File: src/rtl/mvm_param_lanes.sv
// mvm_param_lanes: P-lane signed K x K matrix-vector multiplier y = A*x; define MVM_SATURATE_EN to clamp results to OW bits instead of wrapping.
module mvm_param_lanes #(
    parameter int K  = 8,
    parameter int P  = 2,
    parameter int B  = 8,
    parameter int OW = 2*B+$clog2(K)
) (
    input  logic                 clk,
    input  logic                 reset,
    input  logic                 loadMatrix,
    input  logic                 loadVector,
    input  logic                 start,
    input  logic                 in_valid,
    input  logic signed [B-1:0]  data_in,
    output logic signed [OW-1:0] data_out,
    output logic                 out_valid,
    output logic                 busy,
    output logic                 done
);
    localparam int AW = 2*B+$clog2(K);
    localparam int NP = K/P;
    localparam int CW = $clog2(K);
    localparam int PW = P > 1 ? $clog2(P) : 1;
    localparam int RW = NP > 1 ? $clog2(NP) : 1;
    localparam int TW = $clog2(K+3);
    typedef enum logic [2:0] {IDLE, LOAD_A, LOAD_X, COMPUTE, OUTPUT, DONE} state_t;
    state_t state, state_nx;
    logic signed [B-1:0]    a_mem [P][NP][K];
    logic signed [B-1:0]    x_mem [K];
    logic signed [OW-1:0]   y_mem [K];
    logic signed [B-1:0]    a_rd [P];
    logic signed [B-1:0]    x_rd;
    logic signed [2*B-1:0]  prod [P];
    logic signed [AW-1:0]   acc [P];
    logic [CW-1:0] col, rd_col;
    logic [PW-1:0] bank;
    logic [RW-1:0] row;
    logic [TW-1:0] cnt;
    logic last_col, last_bank, last_row, last_cnt;
    assign last_col  = col == CW'(K-1);
    assign last_bank = bank == PW'(P-1);
    assign last_row  = row == RW'(NP-1);
    assign last_cnt  = cnt == TW'(K+2);
    assign rd_col    = cnt < TW'(K) ? cnt[CW-1:0] : '0;
    assign busy      = state != IDLE;
    assign done      = state == DONE;
    assign out_valid = state == OUTPUT;
    assign data_out  = out_valid ? y_mem[col] : '0;

    function automatic logic signed [OW-1:0] reduce(input logic signed [AW-1:0] v);
`ifdef MVM_SATURATE_EN
        logic signed [AW-1:0] max_v = {{(AW-OW+1){1'b0}}, {(OW-1){1'b1}}};
        logic signed [AW-1:0] min_v = {{(AW-OW+1){1'b1}}, {(OW-1){1'b0}}};
        return v > max_v ? OW'(max_v) : v < min_v ? OW'(min_v) : v[OW-1:0];
`else
        return v[OW-1:0];
`endif
    endfunction

    // next-state: start wins over loads in IDLE, each busy state runs to its own end
    always_comb begin
        state_nx = state;
        unique case (state)
            IDLE:    state_nx = start ? COMPUTE : loadMatrix ? LOAD_A : loadVector ? LOAD_X : IDLE;
            LOAD_A:  state_nx = in_valid && last_col && last_bank && last_row ? IDLE : LOAD_A;
            LOAD_X:  state_nx = in_valid && last_col ? IDLE : LOAD_X;
            COMPUTE: state_nx = last_cnt && last_row ? OUTPUT : COMPUTE;
            OUTPUT:  state_nx = last_col ? DONE : OUTPUT;
            DONE:    state_nx = IDLE;
            default: state_nx = IDLE;
        endcase
    end

    // state and counters; every counter wraps to zero at the end of its state
    always_ff @(posedge clk) begin
        if (reset) begin
            state <= IDLE;
            col   <= '0;
            bank  <= '0;
            row   <= '0;
            cnt   <= '0;
        end else begin
            state <= state_nx;
            if ((state == LOAD_A || state == LOAD_X) && in_valid || state == OUTPUT)
                col <= last_col ? '0 : col + 1'b1;
            if (state == LOAD_A && in_valid && last_col) begin
                bank <= last_bank ? '0 : bank + 1'b1;
                if (last_bank) row <= last_row ? '0 : row + 1'b1;
            end
            if (state == COMPUTE) begin
                cnt <= last_cnt ? '0 : cnt + 1'b1;
                if (last_cnt) row <= last_row ? '0 : row + 1'b1;
            end
        end
    end

    // memories: row r of A lives in bank r mod P, y gets all lanes at pass end
    always_ff @(posedge clk) begin
        if (state == LOAD_A && in_valid) a_mem[bank][row][col] <= data_in;
        if (state == LOAD_X && in_valid) x_mem[col] <= data_in;
        if (state == COMPUTE && last_cnt)
            for (int j = 0; j < P; j++) y_mem[CW'(int'(row)*P + j)] <= reduce(acc[j]);
    end

    // lane pipeline: read at cnt, product at cnt+1, accumulate at cnt+2
    always_ff @(posedge clk) begin
        x_rd <= x_mem[rd_col];
        for (int j = 0; j < P; j++) begin
            a_rd[j] <= a_mem[j][row][rd_col];
            prod[j] <= (2*B)'(a_rd[j]) * (2*B)'(x_rd);
            if (reset || cnt == '0)
                acc[j] <= '0;
            else if (cnt >= TW'(2) && cnt <= TW'(K+1))
                acc[j] <= acc[j] + AW'(prod[j]);
        end
    end
endmodule
File: config.mk
export PLATFORM = asap7
export DESIGN_NAME = mvm_param_lanes
export DESIGN_NICKNAME = d
export VERILOG_FILES = /design/src/rtl/mvm_param_lanes.sv
export SDC_FILE = /design/constraint.sdc
export NUM_CORES = 1
export LEC_CHECK = 0
export ABC_CLOCK_PERIOD_IN_PS = 750
export BUFFER_PORTS_ARGS = -buffer_cell BUFx2_ASAP7_75t_R
export CORE_AREA = 1.5 1.5 43.7 43.9
export CORNER = TC
export DETAILED_ROUTE_END_ITERATION = 16
export DIE_AREA = 0 0 45.2 45.4
export GPL_ROUTABILITY_DRIVEN = 1
export PLACE_DENSITY = 0.57
export SYNTH_ARGS = -nofsm -noshare
export SYNTH_HDL_FRONTEND = slang
export SYNTH_SLANG_ARGS = --single-unit
export TNS_END_PERCENT = 100
File: constraint.sdc
# times in ps, capacitances in fF
create_clock -name clk -period 750 [get_ports clk]
set_input_delay 37.5 -clock clk [delete_from_list [all_inputs] [get_ports clk]]
set_output_delay 37.5 -clock clk [all_outputs]
set_load 2 [all_outputs]
==> reports/metrics.cfg, run 1 <==
[detailed_routing]
drt-total-wl_mm = 13.7
wl_m4_um = 830
dr.first_iter.drc_count = 831
drc = 0
wl_m3_mm = 6.74
drt_first_pass_iters = 6
wl_per_cell_um = 2.75
viasPerCell = 7.97
m2_length_mm = 5.90
vias = 39554
final_antenna_net_count = 0

[power]
swShare = 0.357
clockPowerShare = 0.134
ir_worst_vdd_mv = 18.2
p_seq_frac = 0.226
cellLeakagePower_nw = 616
combPwrFrac = 0.640
power_density_nw_per_um2 = 12700
total_power_mw = 8.00
internal_power_mw = 5.15
power.switching_mw = 2.86

[worst_setup_path]
critical_path_buf_inv_count = 3
crit_arrival_ps = 817
critical_path.top_delay_family = adder cells
cp.required_ps = 846
end_kind = register
startpoint_type = register
r2r_slack_ps = 29
reg2reg_depth = 19
crit_chain = NOR2x1, FAx1, INVx1, FAx1, XOR2x2, FAx1, INVx1, FAx1, INVx1, FAx1, MAJx2, MAJx2, MAJx2, MAJx2, MAJx2, MAJx2, MAJx2, MAJx2, OA21x2
r2r_start = x_rd[4]$_DFF_P_
crit_fanout = 9
reg2reg_to = prod[0][15]$_DFF_P_
cp_common_cell = MAJx2
slowest_delay_ps = 93
critical_path_class = register to register
cpMaxStageDelayCell = DFFHQNx1

[logic_synthesis]
syn_area_um2 = 618
synth_seq_cells = 838
synth_cells = 4806
synth_cell_types = 38
ys_async_sr_fraction = 0
synth-seq-area-share = 0.395
yosysWarnings = 1
synth-main-ff-cell = DFFHQNx1
synthesis.nets = 4917
synth_common_cells = DFFHQNx1 (838), AO21x1 (721), NOR2x1 (650)
avgSynthCellArea_um2 = 0.129
yosys.cell_count.top_type = DFFHQNx1
netlist_top_cells_area = DFFHQNx1 (40%), AO21x1 (10%), NOR2x1 (9.2%), BUFx2 (5.0%), OA21x2 (4.2%)
synth_top_area_share = 0.395
yosysTopAreaCell = DFFHQNx1

[floorplanning]
initial_core_util = 0.348
die-height_um = 45.4
num_rows = 156
die_x_um = 45.2
core_area_um2 = 1780
fp.dieArea_um2 = 2050
pin_count = 36

[sta]
report.final.hold_viol_count = 0
setup_viol = 0
rsz0062_at_grt = false
fin_hold_ws_ps = 8.57
layout_setup_ws_ps = 28.8
max_clock_freq_mhz = 1390
fin_skew_ps = 20.2
max_slew_margin = 0.207
worst_pin_slew_ps = 254
setup_tns_ps = 0
slew_viol_final = 0
post-route-min-period_ps = 721
min_period_over_period = 0.962

[min_path]
hold_depth = 5
min_from = in_valid
hp-class = input pin to register

[finish]
final-seq-area_um2 = 244
final.fill_count = 8132
stdcell_area_um2 = 630
fin_util = 0.355
multi_input_area_um2 = 328
syn2layout_area_growth_pct = 1.93
final_net_count = 4646
n_antenna_cell = 0
final_cells = 4965
drive_gt1_frac = 0.270

[flow_run]
cap_viol_max_count = 0

[clock_network]
cts_tree = built
numCtsBuffers = 48
clock_path_buffers = 3
htreeDepth = 2
clkTransAtPathRegs_ps = 17
root_buffer = BUFx8
cts.sinks = 838
clk_latency_ps = 114

[place]
dp.cells = 4860
dp_hpwl_mm = 8.46
gp_congestion = 0.551
dpl_worst_slack_ps = 33.3
numPortBuffers = 35
dpl_cell_area_um2 = 607

[run_status]
status = finished, final reports clean

[global_routing]
grt_usage = 0.0774
grt_overflow = 0
grt_first_pass_wirelength_mm = 20.4
grt_max_degree = 84
first_global_vias = 35035

[worst max path at each step]
stage	slack, ps	start	cells past startpoint	endpoint
6_report	29	x_rd[4]$_DFF_P_	19	prod[0][15]$_DFF_P_
5_1_grt	1	x_rd[7]$_DFF_P_	18	prod[0][15]$_DFF_P_
4_1_cts	14	x_rd[7]$_DFF_P_	18	prod[0][15]$_DFF_P_
3_5_place_dp	33	x_rd[7]$_DFF_P_	18	prod[0][15]$_DFF_P_
3_3_place_gp	38	x_rd[4]$_DFF_P_	19	prod[0][15]$_DFF_P_
2_1_floorplan	28	x_rd[2]$_DFF_P_	21	prod[0][15]$_DFF_P_
[worst reg2reg max path: stages, from the launching register on]
cell and delay (ps):
DFFHQNx1 93, NOR2x1 33, FAx1 27, INVx1 20, FAx1 77, XOR2x2 49, FAx1 52, INVx1 19
FAx1 25, INVx1 22, FAx1 29, MAJx2 39, MAJx2 31, MAJx2 29, MAJx2 31, MAJx2 30
MAJx2 31, MAJx2 30, MAJx2 28, OA21x2 18
[cells by family after synthesis]
kind of cell | Yosys count | synth area share
AND/OR/NAND/NOR | 1524 | 0.217
AO/OA/AOI/OAI | 1401 | 0.232
flip-flops | 838 | 0.395
buffers and inverters | 741 | 0.0740
adder cells (fa/ha/maj) | 170 | 0.0475
XOR/XNOR | 132 | 0.0343
[cells in the final DEF (no fill, tap or decap), types with 10 or more instances in the layout]
master and n:
NAND2x1 281, OR3x1 135, FAx1 97, BUFx3 65, MAJx2 73, XOR2x2 48, AO221x1 25, NOR2x1 650
OA22x2 75, AND2x2 198, INVx1 294, XNOR2x2 83, OAI22x1 14, BUFx2 52, DFFHQNx1 835, OA222x2 22
OR4x1 16, BUFx16f 43, OA211x2 204, OAI21x1 25, AND3x1 182, INVx3 10, AOI21x1 46, OR2x2 53
AO21x1 721, OA21x2 255
[per-layer routing]
| metal | global-route usage | part of all wire |
|---|---|---|
| M2 | 0.191 | 0.43 |
| M3 | 0.162 | 0.49 |
| M4 | 0.0122 | 0.061 |
| M5 | 0.00914 | 0.014 |
| M6 | 0 | 0 |
| M7 | 0 | 0 |
[power by group through the flow]
| stage | Clock (mW) | Combinational (mW) | Sequential [mW] |
|---|---|---|---|
| after global placement | 0 | 5.03 | 1.86 |
| after global routing | 1.12 | 5.29 | 1.81 |
| after detailed placement | 0 | 5.04 | 1.85 |
| final | 1.07 | 5.12 | 1.81 |
| after floorplan | 0 | 4.83 | 1.81 |
| after CTS | 1.09 | 5.05 | 1.81 |
[final cells by class]
class	count	share of cell area
multi-input cells	3227	0.521
flip-flops and latches	838	0.388
clock buffers	70	0.0310
inverters	296	0.0206
well taps	391	0.0181
repair buffers	124	0.0171
clock inverters	19	0.00451
[registers in the layout, summed over array words and instances (netlist names), 3 cells and up, named ones only]
name	flops
state	3
acc	38
cnt	4
a_rd	16
a_mem	512
col	3
y_mem	152
prod	32
x_rd	8
x_mem	64
[timing repair]
action	4_1_cts	5_1_grt
hold buffers	14	0
endpoints found under the setup margin	0	3
hold endpoints to repair	43	0
gates resized for setup	0	0
setup buffers	0	2
Power figures use the tool's default switching activity.
==> run 2, diff against run 1 <==
PLACE_DENSITY = unset   (was 0.57)
==> run 2 against run 1 <==
Final area decreased by 0.26%. Highest routed layer unchanged. Clock skew down 3.2 ps. Via count hardly changed. Largest power group unchanged. Combinational power about the same.
==> reports/metrics.cfg, run 2 (synthesis gave the netlist of run 1 again) <==
[global_routing]
first_global_vias = 34788
grt_first_pass_wirelength_mm = 20.1
grt_overflow = 0
grt_usage = 0.0758
grt_max_degree = 153

[sta]
worst_pin_slew_ps = 281
setup_viol = 0
setup_tns_ps = 0
fin_skew_ps = 17.0
min_period_over_period = 0.966
max_slew_margin = 0.121
report.final.hold_viol_count = 0
fin_hold_ws_ps = 7.66
layout_setup_ws_ps = 25.8
slew_viol_final = 0
post-route-min-period_ps = 724
rsz0062_at_grt = false
max_clock_freq_mhz = 1380

[finish]
layout_commonest_cell = DFFHQNx1
largest_reg_flops = 512
final_cell_mix = DFFHQNx1 (833), AO21x1 (721), NOR2x1 (650)
drive_gt1_frac = 0.270
n_antenna_cell = 0
final_net_count = 4651
final.fill_count = 8020
final-seq-area_um2 = 244
fin_util = 0.354
syn2layout_area_growth_pct = 1.67
stdcell_area_um2 = 628
largest_registers = a_mem x512, y_mem x152, x_mem x64
multi_input_area_um2 = 328
top_register = a_mem
final_cells = 4961

[floorplanning]
pin_count = 36
initial_core_util = 0.348
die_x_um = 45.2
num_rows = 156
fp.dieArea_um2 = 2050
core_area_um2 = 1780
die-height_um = 45.4

[worst_setup_path]
startpoint_type = register
crit_fanout = 12
reg2reg_depth = 19
cp.required_ps = 855
critical_path_class = register to register
end_kind = register
crit_arrival_ps = 829

[detailed_routing]
drc = 0
dr.first_iter.drc_count = 786
drt_first_pass_iters = 4
drt-total-wl_mm = 13.4
viasPerCell = 7.98
final_antenna_net_count = 0
wl_m4_um = 856
vias = 39566
wl_m3_mm = 6.51
wl_per_cell_um = 2.70
m2_length_mm = 5.88

[power]
swShare = 0.358
combPwrFrac = 0.647
p_seq_frac = 0.229
power_density_nw_per_um2 = 12600
internal_power_mw = 5.07
clockPowerShare = 0.124
ir_worst_vdd_mv = 15.9
total_power_mw = 7.89
cellLeakagePower_nw = 614
power.switching_mw = 2.82

[flow_run]
cap_viol_max_count = 0

[clock_network]
clk_latency_ps = 113
clock_path_buffers = 3
numCtsBuffers = 46
htreeDepth = 2
cts.sinks = 838
clkTransAtPathRegs_ps = 18
root_buffer = BUFx8
cts_tree = built

[place]
dpl_cell_area_um2 = 607
dp.cells = 4858
dpl_worst_slack_ps = 14.9
numPortBuffers = 35
dp_hpwl_mm = 8.40
gp_congestion = 0.559

[run_status]
status = finished, final reports clean

[min_path]
hp-class = input pin to register
hold_depth = 5

==> run 2: power groups by stage <==
stage                     clock (mW)  sequential (mW)  combinational (mW)
final                          0.981             1.81                5.10
after global routing            1.03             1.81                5.24
after CTS                      0.992             1.81                5.05
after detailed placement           0             1.86                5.05
after global placement             0             1.86                5.04
after floorplan                    0             1.81                4.83
==> run 2: what timing repair did <==
action / 4_1_cts / 5_1_grt
hold buffers: 20 / 0
setup buffers: 0 / 4
hold endpoints to repair: 183 / 0
gates resized for setup: 0 / 2
setup endpoints to repair: 0 / 3
==> run 2: critical path, stage by stage (launching register included) <==
cell,delay (ps)
DFFHQNx1,95
BUFx3,43
OR4x1,34
INVx1,16
FAx1,65
XNOR2x2,50
XOR2x2,37
AND3x1,31
FAx1,29
INVx1,22
FAx1,29
MAJx2,39
MAJx2,31
MAJx2,30
MAJx2,31
MAJx2,30
MAJx2,31
MAJx2,30
MAJx2,27
AND2x2,19
==> run 2: metal layers <==
layer,vias up,global-route usage,part of all wire
M5,0,0.00723,0.010
M3,1535,0.155,0.49
M6,0,0,0
M2,22686,0.193,0.44
M4,99,0.0113,0.064
M1,15246,-,-
M7,-,0,0
==> run 2: path summary, 6_finish.rpt <==
check,startpoint,end,slack [ps]
hold / removal,reset,cnt[3]$_SDFFE_PP0P_,8
hold reg to reg,y_mem[3][7]$_DFFE_PP_,y_mem[3][7]$_DFFE_PP_,53
setup / recovery,x_rd[2]$_DFF_P_,prod[0][31]$_DFF_P_,26
setup reg to reg,x_rd[2]$_DFF_P_,prod[0][31]$_DFF_P_,26
==> run 2: layout make-up <==
cell class                 instances  share of cell area
clock buffer                      72              0.0283
clock inverter                     6             0.00278
inverter                         296              0.0207
multi-input combinational       3227               0.522
sequential                       838               0.389
tap                              391              0.0181
timing repair buffer             131              0.0191
==> run 3, diff against run 2 <==
BUFFER_PORTS_ARGS = -buffer_cell BUFx4_ASAP7_75t_R   (was -buffer_cell BUFx2_ASAP7_75t_R)
==> run 3 against run 2 <==
Final area is essentially flat. Hold slack gained 2.5 ps. First-iteration DRC count grew 11%. Via count shrank 0.17%. Register-to-register slack is essentially flat. Cell count shrank 0.18%. Largest cell class unchanged. Total power grew 1.2%. Die area is the same. Worst setup slack gained 0.51 ps. Clock power is essentially flat.
==> reports/metrics.cfg, run 3 (synthesis gave the netlist of run 1 again) <==
[run_status]
status = finished, final reports clean

[floorplanning]
pin_count = 36
num_rows = 156
core_area_um2 = 1780
initial_core_util = 0.348
fp.dieArea_um2 = 2050
die_x_um = 45.2
die-height_um = 45.4

[worst_setup_path]
critical_path_class = register to register
cp_common_cell = MAJx2
path_depth = 19
r2r_start = x_rd[1]$_DFF_P_
end_kind = register
critical_path.top_delay_family = adder cells
crit_chain = BUFx3, OR3x1, NOR2x1, FAx1, XOR2x2, FAx1, INVx1, FAx1, INVx1, FAx1, MAJx2, MAJx2, MAJx2, MAJx2, MAJx2, MAJx2, MAJx2, MAJx2, OA21x2
r2r_slack_ps = 26
crit_start = x_rd[1]$_DFF_P_
slowest_delay_ps = 84
crit_arrival_ps = 821
cpMaxStageDelayCell = DFFHQNx1
worstSetupEndpoint = prod[0][15]$_DFF_P_
cp.required_ps = 848
startpoint_type = register
reg2reg_to = prod[0][15]$_DFF_P_
crit_fanout = 9
reg2reg_depth = 19
critical_path_buf_inv_count = 3

[sta]
slew_viol_final = 0
max_clock_freq_mhz = 1380
max_slew_margin = 0.150
setup_tns_ps = 0
setup_viol = 0
worst_pin_slew_ps = 272
report.final.hold_viol_count = 0
min_period_over_period = 0.965
post-route-min-period_ps = 724
rsz0062_at_grt = false
fin_skew_ps = 19.7

[global_routing]
grt_first_pass_wirelength_mm = 20.1
grt_max_degree = 93
grt_overflow = 0
first_global_vias = 34832
grt_usage = 0.0759

[clock_network]
clkTransAtPathRegs_ps = 18
cts.sinks = 838
cts_tree = built
numCtsBuffers = 46
root_buffer = BUFx8
clock_path_buffers = 3
htreeDepth = 2
clk_latency_ps = 115

[place]
dpl_cell_area_um2 = 607
dp_hpwl_mm = 8.28
numPortBuffers = 35
gp_congestion = 0.546

[detailed_routing]
drt_first_pass_iters = 5
viasPerCell = 7.98
drt-total-wl_mm = 13.4
final_antenna_net_count = 0
dr.first_iter.drc_count = 876
vias = 39498
wl_per_cell_um = 2.71
drc = 0

[finish]
final_net_count = 4635
stdcell_area_um2 = 629
largest_reg_flops = 512
largest_registers = a_mem x512, y_mem x152, x_mem x64
layout_commonest_cell = DFFHQNx1
drive_gt1_frac = 0.268
n_antenna_cell = 0
final_cell_mix = DFFHQNx1 (833), AO21x1 (721), NOR2x1 (650)
final.fill_count = 8102
top_register = a_mem
syn2layout_area_growth_pct = 1.70

[power]
ir_worst_vdd_mv = 18.6
total_power_mw = 7.99
cellLeakagePower_nw = 616
power_density_nw_per_um2 = 12700

[min_path]
hp-class = input pin to register
min_from = data_in[5]

[flow_run]
cap_viol_max_count = 0

==> run 3: changes by cell type in the layout (fill, tap and decap cells not counted) <==
cell	before	now
INVx8	0	1
BUFx4f	10	11
BUFx4	0	35
BUFx6f	13	10
BUFx3	60	56
BUFx2	62	23
==> run 3: area by class of cell <==
type	count	area [um^2]	area share
Clock buffer	78	18.5	0.0294
Clock inverter	7	1.90	0.00301
Inverter	296	13.0	0.0207
Multi-Input combinational cell	3227	328	0.522
Sequential cell	838	244	0.389
Tap cell	391	11.4	0.0181
Timing Repair Buffer	115	11.3	0.0180
==> run 3: worst min path at each step <==
stage | end | cells past startpoint
floorplan | acc[1][1]$_SDFFCE_PN0P_ | 1
global placement | acc[1][1]$_SDFFCE_PN0P_ | 1
detailed placement | acc[1][1]$_SDFFCE_PN0P_ | 1
CTS | a_mem[0][113]$_DFFE_PP_ | 2
global route | a_mem[0][115]$_DFFE_PP_ | 2
finish | a_mem[1][61]$_DFFE_PP_ | 2
==> run 3: timing repair <==
item                                    CTS  global route
endpoints found under the setup margin    0             4
setup buffers                             0             4
endpoints found under the hold margin    16             0
resized for setup                         0             2
hold buffers                             11             0
==> run 3: report_power, final <==
group,internal [mW],switching (mW),leakage (nW)
Combinational,2.91,2.26,406
Clock,0.518,0.488,29.9
Sequential,1.70,0.114,180
Total,5.13,2.86,616
==> run 3: metrics by stage <==
stage | instances | util | worst slack [ps] | hold slack, ps
detailed placement | 4852 | 0.342 | 14.8 | 52.5
global placement | 4852 | 0.342 | 24.5 | 52.4
finish | 4952 | 0.354 | 26.4 | 10.1
CTS | 4948 | 0.354 | 9.80 | 1.33
floorplan | 4806 | - | 27.9 | 51.4
global route | 4952 | 0.354 | 0.225 | 5.36
==> run 3: layer usage <==
layer	vias to the layer above	global-route usage	wire [um]
M7	-	0	0
M6	0	0	0
M5	0	0.00834	161
M4	110	0.0106	868
M3	1597	0.155	6500
M2	22568	0.193	5900
M1	15223	-	-
==> run 3: worst register-to-register path, stage delays in order (launching register included) <==
cell	delay, ps
DFFHQNx1	84
BUFx3	41
OR3x1	37
NOR2x1	17
FAx1	75
XOR2x2	47
FAx1	52
INVx1	19
FAx1	26
INVx1	22
FAx1	30
MAJx2	39
MAJx2	31
MAJx2	30
MAJx2	31
MAJx2	30
MAJx2	31
MAJx2	30
MAJx2	28
OA21x2	17
